This run uses the ASAP7 PDK with modified .lib files. The gates' delay, capacitance and power values were changed, so the results differ from those of the original ASAP7. The other PDK files (.lef, .gds, wire RC) are unchanged.

$ cat config.mk
export PLATFORM = asap7
export DESIGN_NAME = bram_pingpong_ctrl
export DESIGN_NICKNAME = d
export VERILOG_FILES = /design/src/rtl/bram_pingpong_ctrl.sv
export SDC_FILE = /design/constraint.sdc
export NUM_CORES = 1
export LEC_CHECK = 0
export ABC_CLOCK_PERIOD_IN_PS = 170
export BC_NLDM_LIB_FILES = /design/modified/asap7sc7p5t_AO_RVT_FF_nldm_211120.lib /design/modified/asap7sc7p5t_INVBUF_RVT_FF_nldm_220122.lib /design/modified/asap7sc7p5t_OA_RVT_FF_nldm_211120.lib /design/modified/asap7sc7p5t_SIMPLE_RVT_FF_nldm_211120.lib /design/modified/asap7sc7p5t_SEQ_RVT_FF_nldm_220123.lib
export BUFFER_PORTS_ARGS = -buffer_cell BUFx4_ASAP7_75t_R
export CORE_MARGIN = 1
export CORE_UTILIZATION = 23
export CORNER = BC
export DETAILED_ROUTE_END_ITERATION = 8
export GPL_ROUTABILITY_DRIVEN = 0
export PLACE_DENSITY = 0.47
export SYNTH_ARGS = -nofsm -noshare
export SYNTH_HDL_FRONTEND = slang
export SYNTH_SLANG_ARGS = --single-unit
$ cat constraint.sdc
# times in ps, capacitances in fF
create_clock -name m00_axis_aclk -period 170 [get_ports m00_axis_aclk]
set_input_delay 17 -clock m00_axis_aclk [delete_from_list [all_inputs] [get_ports m00_axis_aclk]]
set_output_delay 17 -clock m00_axis_aclk [all_outputs]
set_load 10 [all_outputs]
$ cat src/rtl/bram_pingpong_ctrl.sv
// bram_pingpong_ctrl
// Bank-ownership controller for the chunk BRAM ring between the DDR transfer
// engine and the LBM compute core. DDR fills one bank while LBM works on the
// previously filled bank; roles rotate once both sides report chunk done.
//
// Parameters:
//   ADDR_W     BRAM address width
//   NUM_BANKS  banks in the ring (2..8)
//   BANK_W     bank index width, derived from NUM_BANKS
//
// Ports:
//   m00_axis_aclk      clock
//   m00_axis_areset    asynchronous active-high reset
//   ddr_req/we/addr    DDR side access request
//   ddr_chunk_done     DDR finished its bank (one-cycle pulse)
//   lbm_req/we/addr    LBM side access request
//   lbm_chunk_done     LBM finished its bank (one-cycle pulse)
//   ddr_ready          DDR side may issue requests (decoded from state)
//   lbm_ready          LBM side may issue requests (decoded from state)
//   ddr_bank/lbm_bank  bank owned by each side
//   lbm_start          pulse on the first RUN cycle after a swap
//   bank_wen           per-bank write enable (registered)
//   bank_addr          per-bank address, bank b at [b*ADDR_W +: ADDR_W] (registered)
//   proto_err          sticky protocol-error flag
//   swap_count         completed swaps
//
// Build option: define PINGPONG_STATS_EN to implement the 16-bit swap counter;
// without it swap_count is tied to zero.

module bram_pingpong_ctrl #(
  parameter int unsigned ADDR_W    = 12,
  parameter int unsigned NUM_BANKS = 2,
  localparam int unsigned BANK_W   = $clog2(NUM_BANKS)
) (
  input  logic                          m00_axis_aclk,
  input  logic                          m00_axis_areset,
  input  logic                          ddr_req,
  input  logic                          ddr_we,
  input  logic [ADDR_W-1:0]             ddr_addr,
  input  logic                          ddr_chunk_done,
  input  logic                          lbm_req,
  input  logic                          lbm_we,
  input  logic [ADDR_W-1:0]             lbm_addr,
  input  logic                          lbm_chunk_done,
  output logic                          ddr_ready,
  output logic                          lbm_ready,
  output logic [BANK_W-1:0]             ddr_bank,
  output logic [BANK_W-1:0]             lbm_bank,
  output logic                          lbm_start,
  output logic [NUM_BANKS-1:0]          bank_wen,
  output logic [NUM_BANKS*ADDR_W-1:0]   bank_addr,
  output logic                          proto_err,
  output logic [15:0]                   swap_count
);

  localparam int unsigned CNT_W = 16;

  typedef enum logic [2:0] {
    ST_FILL     = 3'd0,
    ST_RUN      = 3'd1,
    ST_WAIT_DDR = 3'd2,
    ST_WAIT_LBM = 3'd3,
    ST_SWAP     = 3'd4
  } state_t;

  state_t state;
  state_t state_nxt;

  logic                 ddr_acc;
  logic                 lbm_acc;
  logic                 err_evt;
  logic [BANK_W-1:0]    ddr_bank_nxt;
  logic [NUM_BANKS-1:0] ddr_sel;
  logic [NUM_BANKS-1:0] lbm_sel;

  // State register
  always_ff @(posedge m00_axis_aclk or posedge m00_axis_areset) begin
    if (m00_axis_areset) begin
      state <= ST_FILL;
    end else begin
      state <= state_nxt;
    end
  end

  // Next-state logic; done pulses from a side that is not ready are ignored
  // simply because no state looks at them.
  always_comb begin
    state_nxt = state;
    case (state)
      ST_FILL: begin
        if (ddr_chunk_done) state_nxt = ST_SWAP;
      end
      ST_RUN: begin
        case ({ddr_chunk_done, lbm_chunk_done})
          2'b11:   state_nxt = ST_SWAP;
          2'b10:   state_nxt = ST_WAIT_LBM;
          2'b01:   state_nxt = ST_WAIT_DDR;
          default: state_nxt = ST_RUN;
        endcase
      end
      ST_WAIT_LBM: begin
        if (lbm_chunk_done) state_nxt = ST_SWAP;
      end
      ST_WAIT_DDR: begin
        if (ddr_chunk_done) state_nxt = ST_SWAP;
      end
      ST_SWAP: begin
        state_nxt = ST_RUN;
      end
      default: begin
        state_nxt = ST_FILL;
      end
    endcase
  end

  // Ready decode from state
  always_comb begin
    ddr_ready = 1'b0;
    lbm_ready = 1'b0;
    case (state)
      ST_FILL:     ddr_ready = 1'b1;
      ST_RUN: begin
        ddr_ready = 1'b1;
        lbm_ready = 1'b1;
      end
      ST_WAIT_DDR: ddr_ready = 1'b1;
      ST_WAIT_LBM: lbm_ready = 1'b1;
      default: begin
        ddr_ready = 1'b0;
        lbm_ready = 1'b0;
      end
    endcase
  end

  // Accept/error qualification and per-bank ownership decode
  always_comb begin
    ddr_acc = ddr_req && ddr_ready;
    lbm_acc = lbm_req && lbm_ready;
    err_evt = (ddr_req && !ddr_ready) || (ddr_chunk_done && !ddr_ready) ||
              (lbm_req && !lbm_ready) || (lbm_chunk_done && !lbm_ready);
    ddr_sel = '0;
    lbm_sel = '0;
    for (int b = 0; b < NUM_BANKS; b++) begin
      ddr_sel[b] = ddr_acc && (ddr_bank == BANK_W'(b));
      lbm_sel[b] = lbm_acc && (lbm_bank == BANK_W'(b));
    end
  end

  // Explicit ring wrap so non-power-of-two bank counts work
  assign ddr_bank_nxt = (ddr_bank == BANK_W'(NUM_BANKS - 1)) ? '0
                                                              : ddr_bank + BANK_W'(1);

  // Bank rotation, start pulse and sticky error
  always_ff @(posedge m00_axis_aclk or posedge m00_axis_areset) begin
    if (m00_axis_areset) begin
      ddr_bank  <= '0;
      lbm_bank  <= '0;
      lbm_start <= 1'b0;
      proto_err <= 1'b0;
    end else begin
      lbm_start <= (state == ST_SWAP);
      if (state == ST_SWAP) begin
        lbm_bank <= ddr_bank;
        ddr_bank <= ddr_bank_nxt;
      end
      if (err_evt) begin
        proto_err <= 1'b1;
      end
    end
  end

  // Per-bank steering; owned banks never coincide while both sides are ready
  always_ff @(posedge m00_axis_aclk or posedge m00_axis_areset) begin
    if (m00_axis_areset) begin
      bank_wen  <= '0;
      bank_addr <= '0;
    end else begin
      for (int b = 0; b < NUM_BANKS; b++) begin
        bank_wen[b] <= 1'b0;
        if (ddr_sel[b]) begin
          bank_wen[b]                  <= ddr_we;
          bank_addr[b*ADDR_W +: ADDR_W] <= ddr_addr;
        end else if (lbm_sel[b]) begin
          bank_wen[b]                  <= lbm_we;
          bank_addr[b*ADDR_W +: ADDR_W] <= lbm_addr;
        end
      end
    end
  end

`ifdef PINGPONG_STATS_EN
  // Swap counter, advances on every SWAP->RUN transition and wraps
  always_ff @(posedge m00_axis_aclk or posedge m00_axis_areset) begin
    if (m00_axis_areset) begin
      swap_count <= '0;
    end else if (state == ST_SWAP) begin
      swap_count <= swap_count + CNT_W'(1);
    end
  end
`else
  assign swap_count = CNT_W'(0);
`endif

endmodule

$ cat asap7_excerpts/config.mk
# Some lines of asap7/config.mk
# A value set with ?= is a default, which the design's own settings replace.
export DONT_USE_CELLS          = *x1p*_ASAP7* *xp*_ASAP7*
export DONT_USE_CELLS          += SDF* ICG*
export IO_PLACER_H             ?= M4
export IO_PLACER_V             ?= M5
export MIN_ROUTING_LAYER       ?= M2
export MIN_CLK_ROUTING_LAYER   ?= M4
export MAX_ROUTING_LAYER       ?= M7
$ cat asap7_excerpts/tech.lef
# Some lines of asap7/lef/asap7_tech_1x_201209.lef
LAYER M2
  TYPE ROUTING ;
  DIRECTION HORIZONTAL ;
  WIDTH 0.018 ;
  PITCH 0.045 0.036 ;
END M2
LAYER M3
  TYPE ROUTING ;
  DIRECTION VERTICAL ;
  PITCH 0.036 ;
  WIDTH 0.018 ;
END M3
LAYER M4
  TYPE ROUTING ;
  DIRECTION HORIZONTAL ;
  PITCH 0.048 ;
  WIDTH 0.024 ;
END M4
LAYER M5
  TYPE ROUTING ;
  DIRECTION VERTICAL ;
  PITCH 0.048 ;
  WIDTH 0.024 ;
END M5
LAYER M6
  TYPE ROUTING ;
  DIRECTION HORIZONTAL ;
  PITCH 0.064 ;
  WIDTH 0.032 ;
END M6
LAYER M7
  TYPE ROUTING ;
  DIRECTION VERTICAL ;
  PITCH 0.064 ;
  WIDTH 0.032 ;
  TYPE ROUTING ;
  DIRECTION VERTICAL ;
END M7
# Some lines of asap7/lef/asap7sc7p5t_28_R_1x_220121a.lef
SITE asap7sc7p5t
  CLASS CORE ;
  SIZE 0.054 BY 0.270 ;
END asap7sc7p5t
$ cat asap7_excerpts/setRC.tcl
# Some lines of asap7/setRC.tcl
# kohm/um and fF/um, for estimates until the routed wires are extracted.
set_layer_rc -layer M2 -resistance 4.62311E-02 -capacitance 1.84542E-01
set_layer_rc -layer M3 -resistance 3.63251E-02 -capacitance 1.53955E-01
set_layer_rc -layer M4 -resistance 2.03083E-02 -capacitance 1.89434E-01
set_layer_rc -layer M5 -resistance 1.93005E-02 -capacitance 1.71593E-01
set_layer_rc -layer M6 -resistance 1.18619E-02 -capacitance 1.76146E-01
set_layer_rc -layer M7 -resistance 1.25311E-02 -capacitance 1.47030E-01
set_wire_rc -signal -resistance 3.23151E-02 -capacitance 1.73323E-01
set_wire_rc -clock -resistance 5.13971E-02 -capacitance 1.44549E-01
$ cat asap7_excerpts/modified/cells.lib
/* modified .lib (not the original values) */
/* Excerpt of the modified library that the flow read. Cells: for some kinds of gate, the type with
   the most total area after synthesis of run 1. Some cells of the worst setup path after synthesis
   of run 1 are included. Delay tables are given for some arcs of that path, cut to the rows and
   columns near its slews and loads. Where several tables fit an arc's edges, the slowest sets its
   delay; tables that set no delay on this path are left out. Further tables are examples, with
   their first few index points only. Units and nominal conditions, the same in each file, are given
   once. Other cells, attributes and tables are omitted. */
/* /design/modified/asap7sc7p5t_AO_RVT_FF_nldm_211120.lib (modified) */
library (asap7sc7p5t_AO_RVT_FF_nldm_211120) {
  delay_model : table_lookup;
  capacitive_load_unit (1,ff);
  leakage_power_unit : "1pW";
  time_unit : "1ps";
  voltage_unit : "1V";
  nom_voltage : 0.77;
  lu_table_template (delay_template_7x7_x1) {
    variable_1 : input_net_transition;
    variable_2 : total_output_net_capacitance;
  }
  cell (AO21x1_ASAP7_75t_R) {
    area : 0.08748;
    pin (Y) {
      direction : output;
      function : "(A1 * A2) + (B)";
      max_capacitance : 46.08;
      timing () {
        related_pin : "B";
        timing_sense : positive_unate;
        timing_type : combinational;
        when : "(!A1 * A2)";
        cell_rise (delay_template_7x7_x1) {
          index_1 ("5, 10");
          index_2 ("0.72, 1.44, 2.88");
          values ( \
            "10.9636, 13.2264, 17.3793", \
            "12.5417, 14.7747, 18.9407" \
          );
        }
      }
    }
    pin (A1) {
      direction : input;
      capacitance : 0.446406;
    }
    pin (A2) {
      direction : input;
      capacitance : 0.456605;
    }
    pin (B) {
      direction : input;
      capacitance : 0.456813;
    }
  }
  cell (AO221x1_ASAP7_75t_R) {
    area : 0.1458;
    leakage_power () {
      value : 133.531;
    }
    pin (Y) {
      direction : output;
      function : "(A1 * A2) + (B1 * B2) + (C)";
      max_capacitance : 46.08;
    }
    pin (A1) {
      direction : input;
      capacitance : 0.377567;
    }
    pin (A2) {
      direction : input;
      capacitance : 0.352953;
    }
    pin (B1) {
      direction : input;
      capacitance : 0.410713;
    }
    pin (B2) {
      direction : input;
      capacitance : 0.387062;
    }
    pin (C) {
      direction : input;
      capacitance : 0.384777;
    }
  }
}
/* /design/modified/asap7sc7p5t_INVBUF_RVT_FF_nldm_220122.lib (modified) */
library (asap7sc7p5t_INVBUF_RVT_FF_nldm_211120) {
  lu_table_template (delay_template_7x7_x1) {
    variable_1 : input_net_transition;
    variable_2 : total_output_net_capacitance;
  }
  power_lut_template (power_template_7x7_x1) {
    variable_1 : input_transition_time;
    variable_2 : total_output_net_capacitance;
  }
  cell (BUFx2_ASAP7_75t_R) {
    area : 0.0729;
    leakage_power () {
      value : 120.9;
    }
    pin (Y) {
      direction : output;
      function : "A";
      max_capacitance : 92.16;
      timing () {
        related_pin : "A";
        timing_sense : positive_unate;
        timing_type : combinational;
        cell_rise (delay_template_7x7_x1) {
          index_1 ("10, 20");
          index_2 ("2.88, 5.76, 11.52");
          values ( \
            "17.6828, 22.0326, 30.2567", \
            "20.5642, 24.903, 33.126" \
          );
        }
      }
      internal_power () {
        related_pin : "A";
        rise_power (power_template_7x7_x1) {
          index_1 ("5, 10, 20");
          index_2 ("1.44, 2.88, 5.76");
          values ( \
            "0.245585, 0.256792, 0.268687", \
            "0.238234, 0.247992, 0.259316", \
            "0.231992, 0.23881, 0.244876" \
          );
        }
      }
    }
    pin (A) {
      direction : input;
      capacitance : 0.461634;
    }
  }
  cell (BUFx3_ASAP7_75t_R) {
    area : 0.08748;
    pin (Y) {
      direction : output;
      function : "A";
      max_capacitance : 92.16;
      timing () {
        related_pin : "A";
        timing_sense : positive_unate;
        timing_type : combinational;
        cell_fall (delay_template_7x7_x1) {
          index_1 ("10, 20");
          index_2 ("2.88, 5.76");
          values ( \
            "16.3248, 19.197", \
            "19.5902, 22.4678" \
          );
        }
      }
    }
    pin (A) {
      direction : input;
      capacitance : 0.55481;
    }
  }
  cell (INVx1_ASAP7_75t_R) {
    area : 0.04374;
    leakage_power () {
      value : 56.426;
    }
    pin (Y) {
      direction : output;
      function : "!A";
      max_capacitance : 46.08;
      internal_power () {
        related_pin : "A";
        rise_power (power_template_7x7_x1) {
          index_1 ("5, 10, 20");
          index_2 ("0.72, 1.44");
          values ( \
            "0.213876, 0.220273", \
            "0.205926, 0.209776", \
            "0.208703, 0.210207" \
          );
        }
      }
    }
    pin (A) {
      direction : input;
      capacitance : 0.519624;
    }
  }
  cell (INVx2_ASAP7_75t_R) {
    area : 0.05832;
    pin (Y) {
      direction : output;
      function : "!A";
      max_capacitance : 92.16;
      timing () {
        related_pin : "A";
        timing_sense : negative_unate;
        timing_type : combinational;
        cell_rise (delay_template_7x7_x1) {
          index_1 ("5, 10, 20, 40");
          index_2 ("11.52, 23.04, 46.08");
          values ( \
            "13.5278, 24.7753, 47.1467", \
            "14.7733, 25.9905, 48.3736", \
            "17.367, 28.5235, 50.868", \
            "22.4541, 33.8215, 56.1989" \
          );
        }
      }
    }
    pin (A) {
      direction : input;
      capacitance : 1.00354;
    }
  }
}
/* /design/modified/asap7sc7p5t_OA_RVT_FF_nldm_211120.lib (modified) */
library (asap7sc7p5t_OA_RVT_FF_nldm_211120) {
  lu_table_template (delay_template_7x7_x1) {
    variable_1 : input_net_transition;
    variable_2 : total_output_net_capacitance;
  }
  cell (OA211x2_ASAP7_75t_R) {
    area : 0.11664;
    leakage_power () {
      value : 191.174;
    }
    pin (Y) {
      direction : output;
      function : "(A1 * B * C) + (A2 * B * C)";
      max_capacitance : 92.16;
      timing () {
        related_pin : "A1";
        timing_sense : positive_unate;
        timing_type : combinational;
        cell_rise (delay_template_7x7_x1) {
          index_1 ("5, 10, 20");
          index_2 ("1.44, 2.88, 5.76");
          values ( \
            "17.4231, 20.0191, 24.3068", \
            "18.7008, 21.2108, 25.5191", \
            "21.1609, 23.7317, 28.0238" \
          );
        }
      }
    }
    pin (A1) {
      direction : input;
      capacitance : 0.449168;
    }
    pin (A2) {
      direction : input;
      capacitance : 0.473448;
    }
    pin (B) {
      direction : input;
      capacitance : 0.362724;
    }
    pin (C) {
      direction : input;
      capacitance : 0.371227;
    }
  }
}
/* /design/modified/asap7sc7p5t_SIMPLE_RVT_FF_nldm_211120.lib (modified) */
library (asap7sc7p5t_SIMPLE_RVT_FF_nldm_250407) {
  lu_table_template (delay_template_7x7) {
    variable_1 : input_net_transition;
    variable_2 : total_output_net_capacitance;
  }
  cell (AND3x1_ASAP7_75t_R) {
    area : 0.08748;
    pin (Y) {
      direction : output;
      function : "(A * B * C)";
      max_capacitance : 46.08;
      timing () {
        related_pin : "C";
        timing_sense : positive_unate;
        timing_type : combinational;
        cell_rise (delay_template_7x7) {
          index_1 ("10, 20, 40");
          index_2 ("0.72, 1.44");
          values ( \
            "13.531, 15.5073", \
            "14.442, 16.4248", \
            "15.7546, 17.7928" \
          );
        }
      }
    }
    pin (A) {
      direction : input;
      capacitance : 0.692521;
    }
    pin (B) {
      direction : input;
      capacitance : 0.649194;
    }
    pin (C) {
      direction : input;
      capacitance : 0.684142;
    }
  }
  cell (AND4x1_ASAP7_75t_R) {
    area : 0.10206;
    pin (Y) {
      direction : output;
      function : "(A * B * C * D)";
      max_capacitance : 46.08;
      timing () {
        related_pin : "A";
        timing_sense : positive_unate;
        timing_type : combinational;
        cell_rise (delay_template_7x7) {
          index_1 ("10, 20, 40");
          index_2 ("1.44, 2.88");
          values ( \
            "17.5377, 21.2095", \
            "19.497, 23.1577", \
            "22.4141, 26.181" \
          );
        }
      }
    }
    pin (A) {
      direction : input;
      capacitance : 0.697045;
    }
    pin (B) {
      direction : input;
      capacitance : 0.650691;
    }
    pin (C) {
      direction : input;
      capacitance : 0.648838;
    }
    pin (D) {
      direction : input;
      capacitance : 0.667859;
    }
  }
  cell (AND5x1_ASAP7_75t_R) {
    area : 0.11664;
    cell_leakage_power : 149.069;
    leakage_power () {
      value : 149.069;
    }
    pin (Y) {
      direction : output;
      function : "(A * B * C * D * E)";
      max_capacitance : 368.64;
    }
    pin (A) {
      direction : input;
      capacitance : 0.599728;
    }
    pin (B) {
      direction : input;
      capacitance : 0.552301;
    }
    pin (C) {
      direction : input;
      capacitance : 0.550804;
    }
    pin (D) {
      direction : input;
      capacitance : 0.550462;
    }
    pin (E) {
      direction : input;
      capacitance : 0.594029;
    }
  }
  cell (NAND2x1_ASAP7_75t_R) {
    area : 0.08748;
    cell_leakage_power : 123.409;
    leakage_power () {
      value : 123.409;
    }
    pin (Y) {
      direction : output;
      function : "(!A) + (!B)";
      max_capacitance : 46.08;
      timing () {
        related_pin : "A";
        timing_sense : negative_unate;
        timing_type : combinational;
        cell_rise (delay_template_7x7) {
          index_1 ("5, 10");
          index_2 ("0.72, 1.44");
          values ( \
            "6.82435, 8.58634", \
            "8.2667, 10.0392" \
          );
        }
      }
    }
    pin (A) {
      direction : input;
      capacitance : 0.917133;
    }
    pin (B) {
      direction : input;
      capacitance : 0.918467;
    }
  }
  cell (NOR2x1_ASAP7_75t_R) {
    area : 0.08748;
    cell_leakage_power : 98.6267;
    leakage_power () {
      value : 98.6267;
    }
    pin (Y) {
      direction : output;
      function : "(!A * !B)";
      max_capacitance : 46.08;
      timing () {
        related_pin : "A";
        timing_sense : negative_unate;
        timing_type : combinational;
        cell_rise (delay_template_7x7) {
          index_1 ("5, 10, 20");
          index_2 ("0.72, 1.44, 2.88");
          values ( \
            "5.21697, 6.66946, 9.51034", \
            "6.15405, 7.6529, 10.508", \
            "7.36131, 9.14835, 12.3208" \
          );
        }
      }
    }
    pin (A) {
      direction : input;
      capacitance : 1.13302;
    }
    pin (B) {
      direction : input;
      capacitance : 1.14836;
    }
  }
  cell (OR5x1_ASAP7_75t_R) {
    area : 0.11664;
    cell_leakage_power : 93.1728;
    leakage_power () {
      value : 93.1728;
    }
    pin (Y) {
      direction : output;
      function : "(A) + (B) + (C) + (D) + (E)";
      max_capacitance : 46.08;
      timing () {
        related_pin : "A";
        timing_sense : positive_unate;
        timing_type : combinational;
        cell_rise (delay_template_7x7) {
          index_1 ("5, 10, 20");
          index_2 ("0.72, 1.44, 2.88");
          values ( \
            "9.48009, 11.1739, 14.2475", \
            "10.6814, 12.3749, 15.456", \
            "12.6685, 14.3802, 17.4736" \
          );
        }
      }
    }
    pin (A) {
      direction : input;
      capacitance : 0.402811;
    }
    pin (B) {
      direction : input;
      capacitance : 0.370959;
    }
    pin (C) {
      direction : input;
      capacitance : 0.369537;
    }
    pin (D) {
      direction : input;
      capacitance : 0.369825;
    }
    pin (E) {
      direction : input;
      capacitance : 0.398771;
    }
  }
  cell (TIEHIx1_ASAP7_75t_R) {
    area : 0.04374;
    cell_leakage_power : 1.29727;
    leakage_power () {
      value : 1.29727;
    }
    pin (H) {
      direction : output;
      function : "1";
    }
  }
  cell (XNOR2x2_ASAP7_75t_R) {
    area : 0.16038;
    cell_leakage_power : 263.964;
    leakage_power () {
      value : 263.964;
    }
    pin (Y) {
      direction : output;
      function : "(A * B) + (!A * !B)";
      max_capacitance : 92.16;
      timing () {
        related_pin : "A";
        timing_sense : non_unate;
        timing_type : combinational;
        cell_rise (delay_template_7x7) {
          index_1 ("5, 10, 20");
          index_2 ("1.44, 2.88, 5.76");
          values ( \
            "26.9559, 29.9035, 35.1955", \
            "28.4579, 31.4125, 36.6993", \
            "31.0868, 34.0376, 39.338" \
          );
        }
      }
    }
    pin (A) {
      direction : input;
      capacitance : 0.779213;
    }
    pin (B) {
      direction : input;
      capacitance : 0.730325;
    }
  }
}
/* /design/modified/asap7sc7p5t_SEQ_RVT_FF_nldm_220123.lib (modified) */
library (asap7sc7p5t_SEQ_RVT_FF_nldm_220123) {
  lu_table_template (delay_template_7x7) {
    variable_1 : input_net_transition;
    variable_2 : total_output_net_capacitance;
  }
  power_lut_template (passive_power_template_7x1) {
    variable_1 : input_transition_time;
  }
  cell (DFFASRHQNx1_ASAP7_75t_R) {
    area : 0.37908;
    leakage_power () {
      value : 299.353;
    }
    pin (QN) {
      direction : output;
      function : "IQN";
      max_capacitance : 46.08;
      timing () {
        related_pin : "CLK";
        timing_sense : non_unate;
        timing_type : rising_edge;
        cell_fall (delay_template_7x7) {
          index_1 ("5, 10");
          index_2 ("0.72, 1.44");
          values ( \
            "28.8527, 31.9482", \
            "30.0631, 33.1625" \
          );
        }
      }
    }
    pin (CLK) {
      direction : input;
      capacitance : 0.377364;
      internal_power () {
        when : "(!D * !RESETN * !SETN * !QN)";
        rise_power (passive_power_template_7x1) {
          index_1 ("5, 10, 20");
          values ( \
            "0.297705, 0.293397, 0.289225" \
          );
        }
      }
    }
    pin (D) {
      direction : input;
      capacitance : 0.467572;
    }
    pin (RESETN) {
      direction : input;
      capacitance : 0.602182;
    }
    pin (SETN) {
      direction : input;
      capacitance : 0.873345;
    }
    ff (IQN,IQNN) {
      clear : "!SETN";
      clocked_on : "CLK";
      next_state : "!D";
      preset : "!RESETN";
    }
  }
}
Results with the modified .lib:
---- Yosys cells after proc, flatten, opt, wreduce, memory -nomap -nowiden ----
Cells that the tools add are included.
Widths: inputs -> output; s select.
storage, ports and cells
  logic and storage cells ................. 57
  input bits .............................. 32
  flip-flop bits (word level) ............. 33
operators by class
  add/subtract/negate cells ............... 1
  muxes and demuxes ....................... 15
  reduce and logical (&&, ||, !) cells .... 22
  bitwise operators ....................... 2
  equal/unequal tests ..................... 9
operators by type and width
  operator             number
  $mux 12              4
  $pmux 3 s4           1
  $logic_and 1x1->1    10
  $pmux 3 s3           1
  $mux 1               7
  $eq 3x2->1 const B   2
  $mux 3               2
  $eq 2x2->1 const B   2
  $reduce_bool 2->1    2
  $reduce_or 2->1      2
  $eq 3x1->1 const B   1
  $eq 3x3->1 const B   1
  $logic_not 3->1      1
  $logic_or 1x1->1     3
  $reduce_or 3->1      1
  $eq 2x1->1 const B   1
  $logic_not 1->1      2
  $ne 2x1->1 const B   1
  $ne 2x2->1 const B   1
  $not 1->1            2
  $reduce_and 2->1     1
  $add 1x1->1 const B  1

---- Logic depth before layout (Yosys ltp) ----
Gate-level depths: netlist of run 1.
  depth after elaboration ................. 8
  depth in mapped cells ................... 6
  mapped depth without buffers ............ 4

---- Least setup slack after synthesis of run 1 ----
Ideal clock, no wire load.
  path type ............................... flip-flop to flip-flop
  start point ............................. register lbm_bank
  end point ............................... register bank_wen[1]
  data required time ...................... 158.4 ps
  period minus slack after synthesis ...... 140.1 ps
  setup slack ............................. 29.9 ps
  data arrival time ....................... 128.5 ps
  stages on the path, launching flop included .. 7
  path buffers ............................ 2
  cell sequence ........................... DFFASRHQNx1 -> BUFx3 -> INVx2 -> AND4x1 -> BUFx2 -> AND3x1 -> AO21x1
between the ends
  word-level cells in the longest chain between the ends .. 3
RTL lines
  element                         line  source
  start: declaration              48    output logic [BANK_W-1:0] lbm_bank,
  start signal: assignment        163   lbm_bank <= ddr_bank;
  $logic_and 1x1->1               145   lbm_sel[b] = lbm_acc && (lbm_bank == BANK_W'(b));
  $mux 1                          183   end else if (lbm_sel[b]) begin
  $mux 1                          180   if (ddr_sel[b]) begin
  end signal: indexed assignment  181   bank_wen[b] <= ddr_we;
  end signal: indexed assignment  184   bank_wen[b] <= lbm_we;
  end: declaration                50    output logic [NUM_BANKS-1:0] bank_wen,
No other way between the ends.
A chain may end at the register's enable or synchronous reset.

---- Final worst setup path of run 1 ----
  start point ............................. register state[0]
  end point ............................... output ddr_ready
between the ends
  word-level cells in the longest chain between the ends .. 3
  elaborated cells on any way between the ends .. 5
  those cells by class .................... eq/ne: 2; mux: 1; reduce/logical: 2
RTL lines
  element                               line  source
  start: declaration                    66    state_t state;
  start signal: assignment              81    state <= state_nxt;
  $eq 3x1->1 (tied with other cells)    120   case (state)
  $reduce_or 3->1 (no source line) (*)  n/a
  $mux 1 (*)                            120
  end: declaration                      45    output logic ddr_ready,
Every way passes the cells marked *; elsewhere a longest branch is shown, timed or not.

---- Cells and area after synthesis of run 1, for the excerpt's cell types ----
instances and area
  cell              number  total area (um2)
  DFFASRHQNx1       33      12.510
  INVx1             60      2.624
  BUFx2             28      2.041
  AO221x1           12      1.750
  OA211x2           15      1.750
  AND5x1            13      1.516
  OR5x1             12      1.400
  AO21x1            5       0.437
  BUFx3             5       0.437
  AND3x1            4       0.350
  INVx2             3       0.175
  NAND2x1           2       0.175
  XNOR2x2           1       0.160
  AND4x1            1       0.102
  NOR2x1            1       0.087
  TIEHIx1           1       0.044
  other types (10)  37      4.024
  all cells         233     29.583

---- Slew, load and delay along the worst setup path after synthesis of run 1 ----
Ideal clock, no wire load.
launch
  path type ............................... flip-flop to flip-flop
  clock arrival at the launching flip-flop .. 0.0 ps
arcs
  cell         arc        edges         input transition (ps)  load (fF)  cell delay (ps)  arrival at the output (ps)
  DFFASRHQNx1  CLK -> QN  rise -> fall  0.0                    0.55       26.9             26.9
  BUFx3        A -> Y     fall -> fall  10.5                   5.02       18.6             45.6
  INVx2        A -> Y     fall -> rise  12.3                   11.67      15.5             61.1
  AND4x1       A -> Y     rise -> rise  26.8                   1.88       21.6             82.7
  BUFx2        A -> Y     rise -> rise  13.3                   4.94       21.8             104.4
  AND3x1       C -> Y     rise -> rise  18.8                   0.45       13.6             118.0
  AO21x1       B -> Y     rise -> rise  5.9                    0.47       10.4             128.5
at the end point
  data arrival time ....................... 128.5 ps
  data required time ...................... 158.4 ps
  setup slack ............................. 29.9 ps

Results with the modified .lib:
==> results of run 1 <==
-- per-layer routing --
layer | part of all wire | vias to the layer above
M7 | 0 | -
M3 | 0.46 | 162
M4 | 0.085 | 43
M2 | 0.41 | 1350
M5 | 0.049 | 0
M1 | - | 936
M6 | 0 | 0
-- power by group through the flow --
| stage | sequential (uW) | clock [uW] | combinational [uW] |
|---|---|---|---|
| after floorplan | 496 | 0 | 1110 |
| after global placement | 524 | 0 | 1410 |
| after detailed placement | 524 | 0 | 1410 |
| after CTS | 508 | 206 | 1440 |
| after global routing | 515 | 214 | 1480 |
| final | 507 | 199 | 1430 |
-- flip-flops by register name, summed over array words and instances (netlist names) --
| name | cells |
|---|---|
| lbm_bank | 1 |
| proto_err | 1 |
| ddr_bank | 1 |
| lbm_start | 1 |
| bank_addr | 24 |
| state | 3 |
| bank_wen | 2 |
-- through the flow --
step	std cells	util	total power, uW	area (um2)
floorplan	280	-	1607	31.64
global placement	395	0.3049	1929	38.10
detailed placement	395	0.3049	1930	38.10
CTS	417	0.3206	2155	40.05
global route	417	0.3206	2211	40.05
finish	417	0.3206	2137	40.05
-- cell usage after synthesis, drive strengths merged --
cell       count
AND2           2
AND3           4
AND4           1
AND5          13
AO21           5
AO22           1
AO221         12
AOI21         12
BUF           36
DFFASRHQN     33
INV           63
NAND2          3
NOR2           1
OA21          15
OA211         15
OR3            1
OR4            1
OR5           12
TIEHI          1
TIELO          1
XNOR2          1
-- cells in the final DEF, fill, tap and decap left out, types with 3 or more instances in the layout --
cell	instances
BUFx4	68
INVx2	3
INVx1	60
AND5x1	13
BUFx2	13
OA211x2	15
AOI21x1	12
OA21x2	15
TIELOx1	16
TIEHIx1	33
OR5x1	12
DFFASRHQNx1	33
BUFx3	9
AO221x1	12
AO21x1	5
AND3x1	4
-- cells by family (layout without fill, tap and decap cells) --
kind of cell | count (synthesis) | count (layout) | synth area share
compound gates | 60 | 60 | 0.2366
xor+xnor | 1 | 1 | 0.005421
buf+inv | 99 | 154 | 0.1922
flops | 33 | 33 | 0.4229
other cells | 2 | 49 | 0.002957
simple gates | 38 | 38 | 0.1400
-- worst max path at each step --
stage                          to  slack (ps)  depth (start not counted)
floorplan             bank_wen[1]          30                          6
global placement     bank_addr[8]          18                          4
detailed placement  bank_addr[13]          18                          4
CTS                     ddr_ready           3                          3
global route            ddr_ready         0.2                          3
finish                  ddr_ready           4                          3
-- worst max-delay path, delay by kind of cell (launching register included) --
family / cells / cell delay [ps]
AO/OA/AOI/OAI: 1 / 17
flip-flops: 1 / 39
buffers and inverters: 2 / 49
-- area by class of cell --
type / count / area, um2 / share of cell area
inverter: 63 / 2.799 / 0.06989
tap: 82 / 2.391 / 0.05970
tie: 49 / 2.143 / 0.05351
timing repair buffer: 85 / 8.165 / 0.2039
clock buffer: 6 / 0.7436 / 0.01857
multi-input combinational: 99 / 11.30 / 0.2821
sequential: 33 / 12.51 / 0.3123
-- timing repair --
action	CTS	global route
hold buffers	13	0
endpoints found under the hold margin	26	0
setup buffers	3	0
endpoints found under the setup margin	2	0
==> summary.md, run 1 <==
| Metric | Value |
|---|---|
| Status | `completed` |
| DR WL/cell | `1.974 um` |
| Final hold violation count | `0` |
| Crit-path cells | `BUFx3 -> OA21x2 -> BUFx4` |
| Share of the synthesized area in the top cell type | `0.4229` |
| CTS H-tree lvls | `2` |
| Max-slew violations | `0` |
| Crit-path max cell delay | `39 ps` |
| Max Root-Sink Buffers | `2` |
| Yosys cell types | `26` |
| Routed via count | `roughly 2,500` |
| Achievable Freq | `6029 MHz` |
| Comb pwr share | `0.670` |
| Crit end category | `primary output` |
| Yosys reg bits | `33` |
| Share of layout cells above drive strength 1 | `0.3821` |
| Reg power frac | `0.237` |
| CTS tree | `built` |
| Hold Crit Class | `input port to flop` |
| Root buf cell | `BUFx4` |
| Switching Power | `991.9 uW` |
| Max VDD drop | `~14 mV` |
| Worst Tran Pin Value | `around 130 ps` |
| Top post-synthesis cells by area | `DFFASRHQNx1 42%, INVx1 8.9%, BUFx2 6.9%` |
| Largest area contributor in the netlist | `DFFASRHQNx1` |
| Core area | `about 120 um2` |
| Post-CTS resize count | `0` |
| DRT iter0 DRCs | `a little over 70` |
| Setup_tns | `0 ps` |
| FILL cells | `between 600 and 700` |
| Worst Setup SP | `state[0]` |
| Worst Hold Depth | `3` |
| Post-layout min period | `between 150 and 200 ps` |
| Clk pwr share | `0.093` |
| M3 Usage GRT | `0.1073` |
| I/O Buffers | `between 60 and 70` |
| Full die area | `around 180 um2` |
| Max-capacitance violation count | `0` |
| Area Growth Syn to Fin | `35.39%` |
| Vias in the first global route | `~2,400` |
| M3 wire len | `about 380 um` |
| M4 Use GR | `0.02193` |
| Die width | `13.34 um` |
| Final WL | `roughly 820 um` |
| Clk_skew | `1.748 ps` |
| First-pass GRT wire length | `around 1.3 mm` |
| Leakage | `approximately 0.030 uW` |
| Sequential share of the synthesized area | `0.4229` |
| Worst Hold Launch | `lbm_we` |
| Hold Slack | `approximately 2.5 ps` |
| Total CTS buffers | `5` |
| Hold Path End | `bank_wen[1]` |
| Final ANT Viol Nets | `0` |
| Post-Syn Instances | `around 230` |
| Crit Path Class | `flop to primary output` |
| R2R cell count | `5` |
| ANT cells | `0` |
| Total GRT Usage | `0.05658` |
| Worst R2R Start | `state[0]` |
| Drt pass-1 iters | `4` |
| Drt via density | `between 5 and 6` |
| CP Launch Type | `flop` |
| Global route overflow | `0` |
| Largest net degree at the start of global routing | `34` |
| Rows | `approximately 40` |
| Gr busiest metal | `M2` |
| Switch share | `0.4642` |
| DRC violations left | `0` |
| M2 usage in global routing | `0.1298` |
| M4 Wirelength | `70 um` |
| Worst-Skew Late Latency | `approximately 41 ps` |
| Clock slew at reported path FFs | `about 15 ps` |
| Clock sinks | `33` |
| Mapped cell area | `~30 um2` |
| Int Pwr | `about 1100 uW` |
| Slowest CP cell | `DFFASRHQNx1` |
| IO Pins | `80` |
| Synth Warn # | `1` |
| Reg2reg end | `bank_addr[4]` |
| Crit path required time | `153 ps` |
| PwrDens | `about 53,000 nW/um2` |
| Period utilization | `0.9756` |
| Final setup margin | `just over 4 ps` |
| Setup-failing EPs final | `0` |
| WP data arrival | `149 ps` |
| Initial Utilization | `0.2368` |
| Mean Syn Cell Area | `between 0.1 and 0.15 um2` |
| RSZ-0062 raised after global routing | `false` |
| Dpl ws | `~18 ps` |
| Die Ht | `13.34 um` |
| HPWL after DPL | `between 500 and 600 um` |
| M2 wire length | `~340 um` |
| Worst slew margin | `0.5955` |
| Worst Path Max Fanout | `10` |
| Layout Nets | `roughly 370` |
| R2R setup slack | `~11 ps` |
(Power assumes the default switching activity.)
==> inputs of run 2 (changes only) <==
Settings changed: ABC_AREA set to 1, PLACE_DENSITY 0.47 to 0.46.
Results with the modified .lib:
==> run 2 against run 1 <==
- die area is 16% higher
- first-iteration DRC count fell by 69%
- sequential power up 0.8%
- sequential share of layout area down 4.0 points
- final cell count increased by 12%
- flip-flop and latch count did not move
- worst hold slack improved by 1.8 ps
- design area is 15% higher
- register-to-register slack improved by 6 ps
- largest power group unchanged
- non-clock buffer count up 1
- routed wire length decreased by 6.0%
- via count down 1.2%
==> summary.md, run 2 <==
| Metric | Value |
|---|---|
| Clk_skew | `~1.6 ps` |
| Mapped cell area | `between 30 and 40 um2` |
| Final ANT Viol Nets | `0` |
| Status | `completed` |
| Non-Filler Instances | `468` |
| Worst Hold Launch | `lbm_addr[7]` |
| Initial Utilization | `0.2353` |
| Commonest cells after routing, fill and taps aside | `75 x NOR2x1, 68 x BUFx4, 49 x INVx1, 33 x DFFASRHQNx1, 33 x TIEHIx1` |
| Share of the synthesized area in the top cell type | `0.3554` |
| Root buf cell | `BUFx4` |
| Most numerous cell in the Yosys netlist | `NOR2x1` |
| Slowest CP cell | `DFFASRHQNx1` |
| Sequential share of the synthesized area | `0.3554` |
| Post-layout min period | `around 160 ps` |
| Full die area | `just over 200 um2` |
| DRC violations left | `0` |
| Clock sinks | `33` |
| DRT iter0 DRCs | `22` |
| Crit-path max cell delay | `roughly 47 ps` |
| Rows | `45` |
| M3 wire len | `between 300 and 400 um` |
| Worst Setup SP | `state[0]` |
| Final hold violation count | `0` |
| M2 wire length | `about 310 um` |
| Worst R2R Start | `state[0]` |
| Max Root-Sink Buffers | `2` |
| Total GRT Usage | `0.04738` |
| Synth Warn # | `1` |
| Register bank with the most flops | `bank_addr` |
| Max reg flops | `24` |
| Clock slew at reported path FFs | `15 ps` |
| CP Launch Type | `flop` |
| Core area | `149.6 um2` |
| Hold Slack | `approximately 4.3 ps` |
| Worst slew margin | `0.5906` |
| Area Growth Syn to Fin | `30.53%` |
| Share of layout cells above drive strength 1 | `0.2910` |
| Max VDD drop | `approximately 6.7 mV` |
| Routed via count | `between 2,000 and 2,500` |
| Crit Path Class | `flop to primary output` |
| Leakage | `roughly 0.038 uW` |
| Period utilization | `0.9526` |
| Max-slew violations | `0` |
| Post-Syn Instances | `266` |
| Hold Crit Class | `input port to flop` |
| Setup-failing EPs final | `0` |
| PwrDens | `about 53,000 nW/um2` |
| Worst path bufs/invs | `2` |
| Global route overflow | `0` |
| Worst Path Max Fanout | `6` |
| Worst-Skew Late Latency | `approximately 41 ps` |
| Achievable Freq | `a little over 6000 MHz` |
| Synth top cells by count | `75 x NOR2x1, 49 x INVx1, 33 x DFFASRHQNx1` |
| Largest registers | `bank_addr (24), state (3), bank_wen (2)` |
| Max-capacitance violation count | `0` |
| Crit end category | `primary output` |
| Crit path max-delay family | `flip-flops` |
| Total CTS buffers | `5` |
| Placed insts | `446` |
| Die width | `between 10 and 15 um` |
| Drt pass-1 iters | `2` |
| I/O Buffers | `63` |
| RSZ-0062 raised after global routing | `false` |
| Setup_tns | `0 ps` |
| IO Pins | `80` |
| Final WL | `between 700 and 800 um` |
| Worst Tran Pin Value | `approximately 130 ps` |
| HPWL after DPL | `roughly 590 um` |
| Drt via density | `between 5 and 6` |
| ANT cells | `0` |
| Largest area contributor in the netlist | `DFFASRHQNx1` |
| Yosys reg bits | `33` |
| DR WL/cell | `between 1.5 and 2 um` |
| CTS H-tree lvls | `2` |
| WP data arrival | `145 ps` |
| Top post-synthesis cells by area | `DFFASRHQNx1 36%, NOR2x1 19%, NAND3x1 11%` |
| Async S/R FF share, synth | `1.000` |
| Mean Syn Cell Area | `about 0.13 um2` |
| Crit path required time | `between 150 and 200 ps` |
| Main flop type after synthesis | `DFFASRHQNx1` |
| M4 Wirelength | `51 um` |
| First-pass GRT wire length | `roughly 1.2 mm` |
| Yosys cell types | `27` |
| Die Ht | `14.37 um` |
| Layout Nets | `slightly above 400` |
| CTS tree | `built` |
| Largest net degree at the start of global routing | `34` |
| Vias in the first global route | `2,505` |
| Leading cell type in the layout, fill and taps excluded | `NOR2x1` |
| Crit-path cells | `OAI21x1 -> INVx1 -> BUFx4` |
==> run 2: repair_timing <==
action	CTS	global route
setup buffers	0	1
resized for setup	0	0
endpoints found under the setup margin	0	2
hold buffers	13	0
endpoints found under the hold margin	25	0
==> run 2: layer usage <==
layer | vias to the layer above | global-route usage | part of all wire
M7 | - | 0 | 0
M6 | 0 | 0 | 0
M5 | 0 | 0.02142 | 0.059
M4 | 48 | 0.01599 | 0.066
M3 | 119 | 0.09050 | 0.47
M2 | 1339 | 0.1042 | 0.41
M1 | 955 | - | -
==> run 2: worst register-to-register path, stage delays in order, from the launching register on <==
cell	delay [ps]
DFFASRHQNx1	47
OAI21x1	22
NOR2x2	12
NAND2x2	13
BUFx3	28
NOR2x1	13
OAI21x1	7
==> run 2: area by class of cell <==
| cell class | instances | area, um2 |
|---|---|---|
| fill | 733 | 103.6 |
| multi-input combinational | 150 | 16.62 |
| sequential | 33 | 12.51 |
| timing repair buffer | 86 | 8.544 |
| tap | 90 | 2.624 |
| inverter | 52 | 2.406 |
| tie | 49 | 2.143 |
| clock buffer | 8 | 1.094 |
==> run 2: per-stage QoR <==
| step | worst slack (ps) | util | area (um2) | total power (uW) |
|---|---|---|---|---|
| after CTS | 4.539 | 0.3065 | 45.85 | 2466 |
| after global routing | 2.078 | 0.3071 | 45.94 | 2541 |
| after detailed placement | 18.23 | 0.2929 | 43.81 | 2194 |
| after floorplan | 23.11 | - | 37.25 | 1893 |
| after global placement | 20.01 | 0.2929 | 43.81 | 2187 |
| final | 8.066 | 0.3071 | 45.94 | 2445 |
==> run 2: kinds of logic (layout without fill, tap and decap cells) <==
kind of cell	Yosys count	count (layout)	synth area share
AO/OA/AOI/OAI	34	34	0.1110
XOR/XNOR	2	2	0.009114
buffers and inverters	81	146	0.1698
flip-flops	33	33	0.3554
other	2	49	0.002486
AND/OR/NAND/NOR	114	114	0.3521
==> run 2: where the power goes <==
group,switching (uW),internal (uW)
sequential,54.7,457
combinational,1070,607
clock,85.0,176
total,1210,1240
==> run 2: final timing paths <==
check,end,slack (ps),cells after the start
min in group asynchronous,bank_addr[14],16,2
max,ddr_ready,8,3
max in group asynchronous,bank_addr[9],133,2
min,bank_addr[19],4,5
max reg2reg,bank_addr[6],17,6
min reg2reg,proto_err,39,2
==> inputs of run 3 (changes only) <==
Settings changed: ABC_CLOCK_PERIOD_IN_PS 170 to 165.
Clock period 170 ps to 165 ps, I/O delays scaled along.
Results with the modified .lib:
==> run 3 against run 2 <==
- register-to-register slack about the same
- non-clock buffer count increased by 3
- via count decreased by 2.2%
- clock skew about the same
- design area increased by 0.83%
- critical path depth unchanged
- sequential share of layout area decreased by 0.22 points
- final cell count increased by 0.64%
- flip-flop and latch count unchanged
- routed wire length decreased by 0.39%
- critical endpoint unchanged
==> summary.md, run 3 (synthesis gave the netlist of run 2 again) <==
| Metric | Value |
|---|---|
| Register bank with the most flops | `bank_addr` |
| DR WL/cell | `between 1.5 and 2 um` |
| Reg power frac | `0.207` |
| Worst R2R Start | `state[0]` |
| Total GRT Usage | `0.04708` |
| Crit Path Class | `flop to primary output` |
| Leading cell type in the layout, fill and taps excluded | `NOR2x1` |
| Clock sinks | `33` |
| Setup_tns | `0 ps` |
| PwrDens | `54,740 nW/um2` |
| Max reg flops | `24` |
| Crit path required time | `about 150 ps` |
| R2R cell count | `6` |
| Initial Utilization | `0.2353` |
| HPWL after DPL | `~600 um` |
| Post-layout min period | `between 150 and 200 ps` |
| CTS H-tree lvls | `2` |
| Worst Hold Launch | `lbm_addr[2]` |
| Final ANT Viol Nets | `0` |
| R2R setup slack | `around 18 ps` |
| Switching Power | `between 1000 and 1500 uW` |
| Crit end category | `primary output` |
| Hold Path End | `bank_addr[14]` |
| Comb pwr share | `0.685` |
| WP data arrival | `between 100 and 150 ps` |
| DRC violations left | `0` |
| M4 Wirelength | `47 um` |
| Total power | `between 2000 and 3000 uW` |
| Placed instance area | `about 44 um2` |
| Leakage | `0.03842 uW` |
| Clk pwr share | `0.107` |
| Die width | `14.37 um` |
| Drt pass-1 iters | `3` |
| Reg2reg end | `bank_addr[4]` |
| Final hold violation count | `0` |
| Global route overflow | `0` |
| Layout Nets | `between 400 and 500` |
| CP Launch Type | `flop` |
| Largest registers | `bank_addr (24), state (3), bank_wen (2)` |
| Worst Tran Pin Value | `between 70 and 80 ps` |
| IO Pins | `80` |
| Rows | `45` |
| Switch share | `0.4919` |
| Area Growth Syn to Fin | `31.61%` |
| Period utilization | `0.9561` |
| Commonest cells after routing, fill and taps aside | `75 x NOR2x1, 67 x BUFx4, 49 x INVx1, 33 x DFFASRHQNx1, 33 x TIEHIx1` |
| Routed via count | `between 2,000 and 2,500` |
| First-pass GRT wire length | `roughly 1.2 mm` |
| Total CTS buffers | `5` |
| DRT iter0 DRCs | `38` |
| Share of layout cells above drive strength 1 | `0.2966` |
| Worst-Skew Late Latency | `42 ps` |
| Max Root-Sink Buffers | `2` |
| Full die area | `slightly above 200 um2` |
| Setup-failing EPs final | `0` |
| M3 wire len | `about 370 um` |
| RSZ-0062 raised after global routing | `false` |
| Core area | `between 100 and 150 um2` |
| Worst slew margin | `0.7707` |
| Worst Path Max Fanout | `5` |
| Largest net degree at the start of global routing | `19` |
| Max Used Layer | `M5` |
| Int Pwr | `1288 uW` |
| Max-slew violations | `0` |
| Drt via density | `between 5 and 6` |
| Die Ht | `around 14 um` |
| M2 wire length | `around 310 um` |
| Clk_skew | `roughly 1.7 ps` |
| Root buf cell | `BUFx4` |
| Max-capacitance violation count | `0` |
| ANT cells | `0` |
| Clock slew at reported path FFs | `~15 ps` |
| FILL cells | `~800` |
| Max VDD drop | `around 6.8 mV` |
| Fin area | `between 40 and 50 um2` |
| CTS tree | `built` |
| Hold Crit Class | `input port to flop` |
| Achievable Freq | `~6300 MHz` |
| I/O Buffers | `63` |
| Final WL | `771 um` |
| Status | `completed` |
| Vias in the first global route | `2,395` |
| Worst Hold Depth | `5` |
-- run 3: changes by cell type in the layout (fill, tap and decap cells not counted) --
cell	change
BUFx6f	+2
BUFx4f	+1
BUFx4	-1
BUFx2	+1
-- run 3: cell type report --
class | instances | area [um2] | area share
Sequential cell | 33 | 12.51 | 0.2701
Tie cell | 49 | 2.143 | 0.04627
Inverter | 52 | 2.406 | 0.05194
Timing Repair Buffer | 89 | 8.923 | 0.1926
Multi-Input combinational cell | 150 | 16.62 | 0.3588
Tap cell | 90 | 2.624 | 0.05666
Clock buffer | 8 | 1.094 | 0.02361
-- run 3: power groups by stage --
stage / clock network (uW) / registers, uW / logic, uW
6_report: 272 / 526 / 1740
4_1_cts: 275 / 527 / 1750
2_1_floorplan: 0 / 523 / 1430
3_5_place_dp: 0 / 536 / 1730
5_1_grt: 286 / 533 / 1810
3_3_place_gp: 0 / 536 / 1730
-- run 3: per-layer routing --
metal	vias to the layer above	GRT usage
M5	0	0.02182
M1	961	-
M7	-	0
M3	106	0.09137
M2	1292	0.1015
M4	47	0.01580
M6	0	0
-- run 3: what timing repair did --
action / CTS / global route
endpoints found under the hold margin: 30 / 0
hold buffers: 14 / 0
pin swaps: 0 / 1
endpoints found under the setup margin: 1 / 2
setup buffers: 1 / 1
gates resized for setup: 0 / 1
-- run 3: critical path: stages (launching register included) --
cell and delay [ps]:
DFFASRHQNx1 43, OAI21x1 22, INVx1 6, BUFx4 26
-- run 3: through the flow --
stage	std cells	hold slack (ps)	utilization	setup WS (ps)
global route	471	1.559	0.3096	1.333
global placement	447	38.14	0.2943	18.64
CTS	470	2.020	0.3090	2.366
floorplan	313	18.49	-	18.11
finish	471	2.921	0.3096	7.251
detailed placement	447	38.13	0.2943	16.06
-- run 3: worst max-delay path by stage --
stage | from | endpoint | slack, ps | cells past startpoint
2_1_floorplan | state[2] | bank_addr[16] | 18 | 7
3_3_place_gp | state[0] | bank_addr[4] | 19 | 6
3_5_place_dp | state[0] | bank_addr[1] | 16 | 6
4_1_cts | state[2] | lbm_ready | 2 | 3
5_1_grt | state[0] | ddr_ready | 1 | 3
6_report | state[0] | ddr_ready | 7 | 3
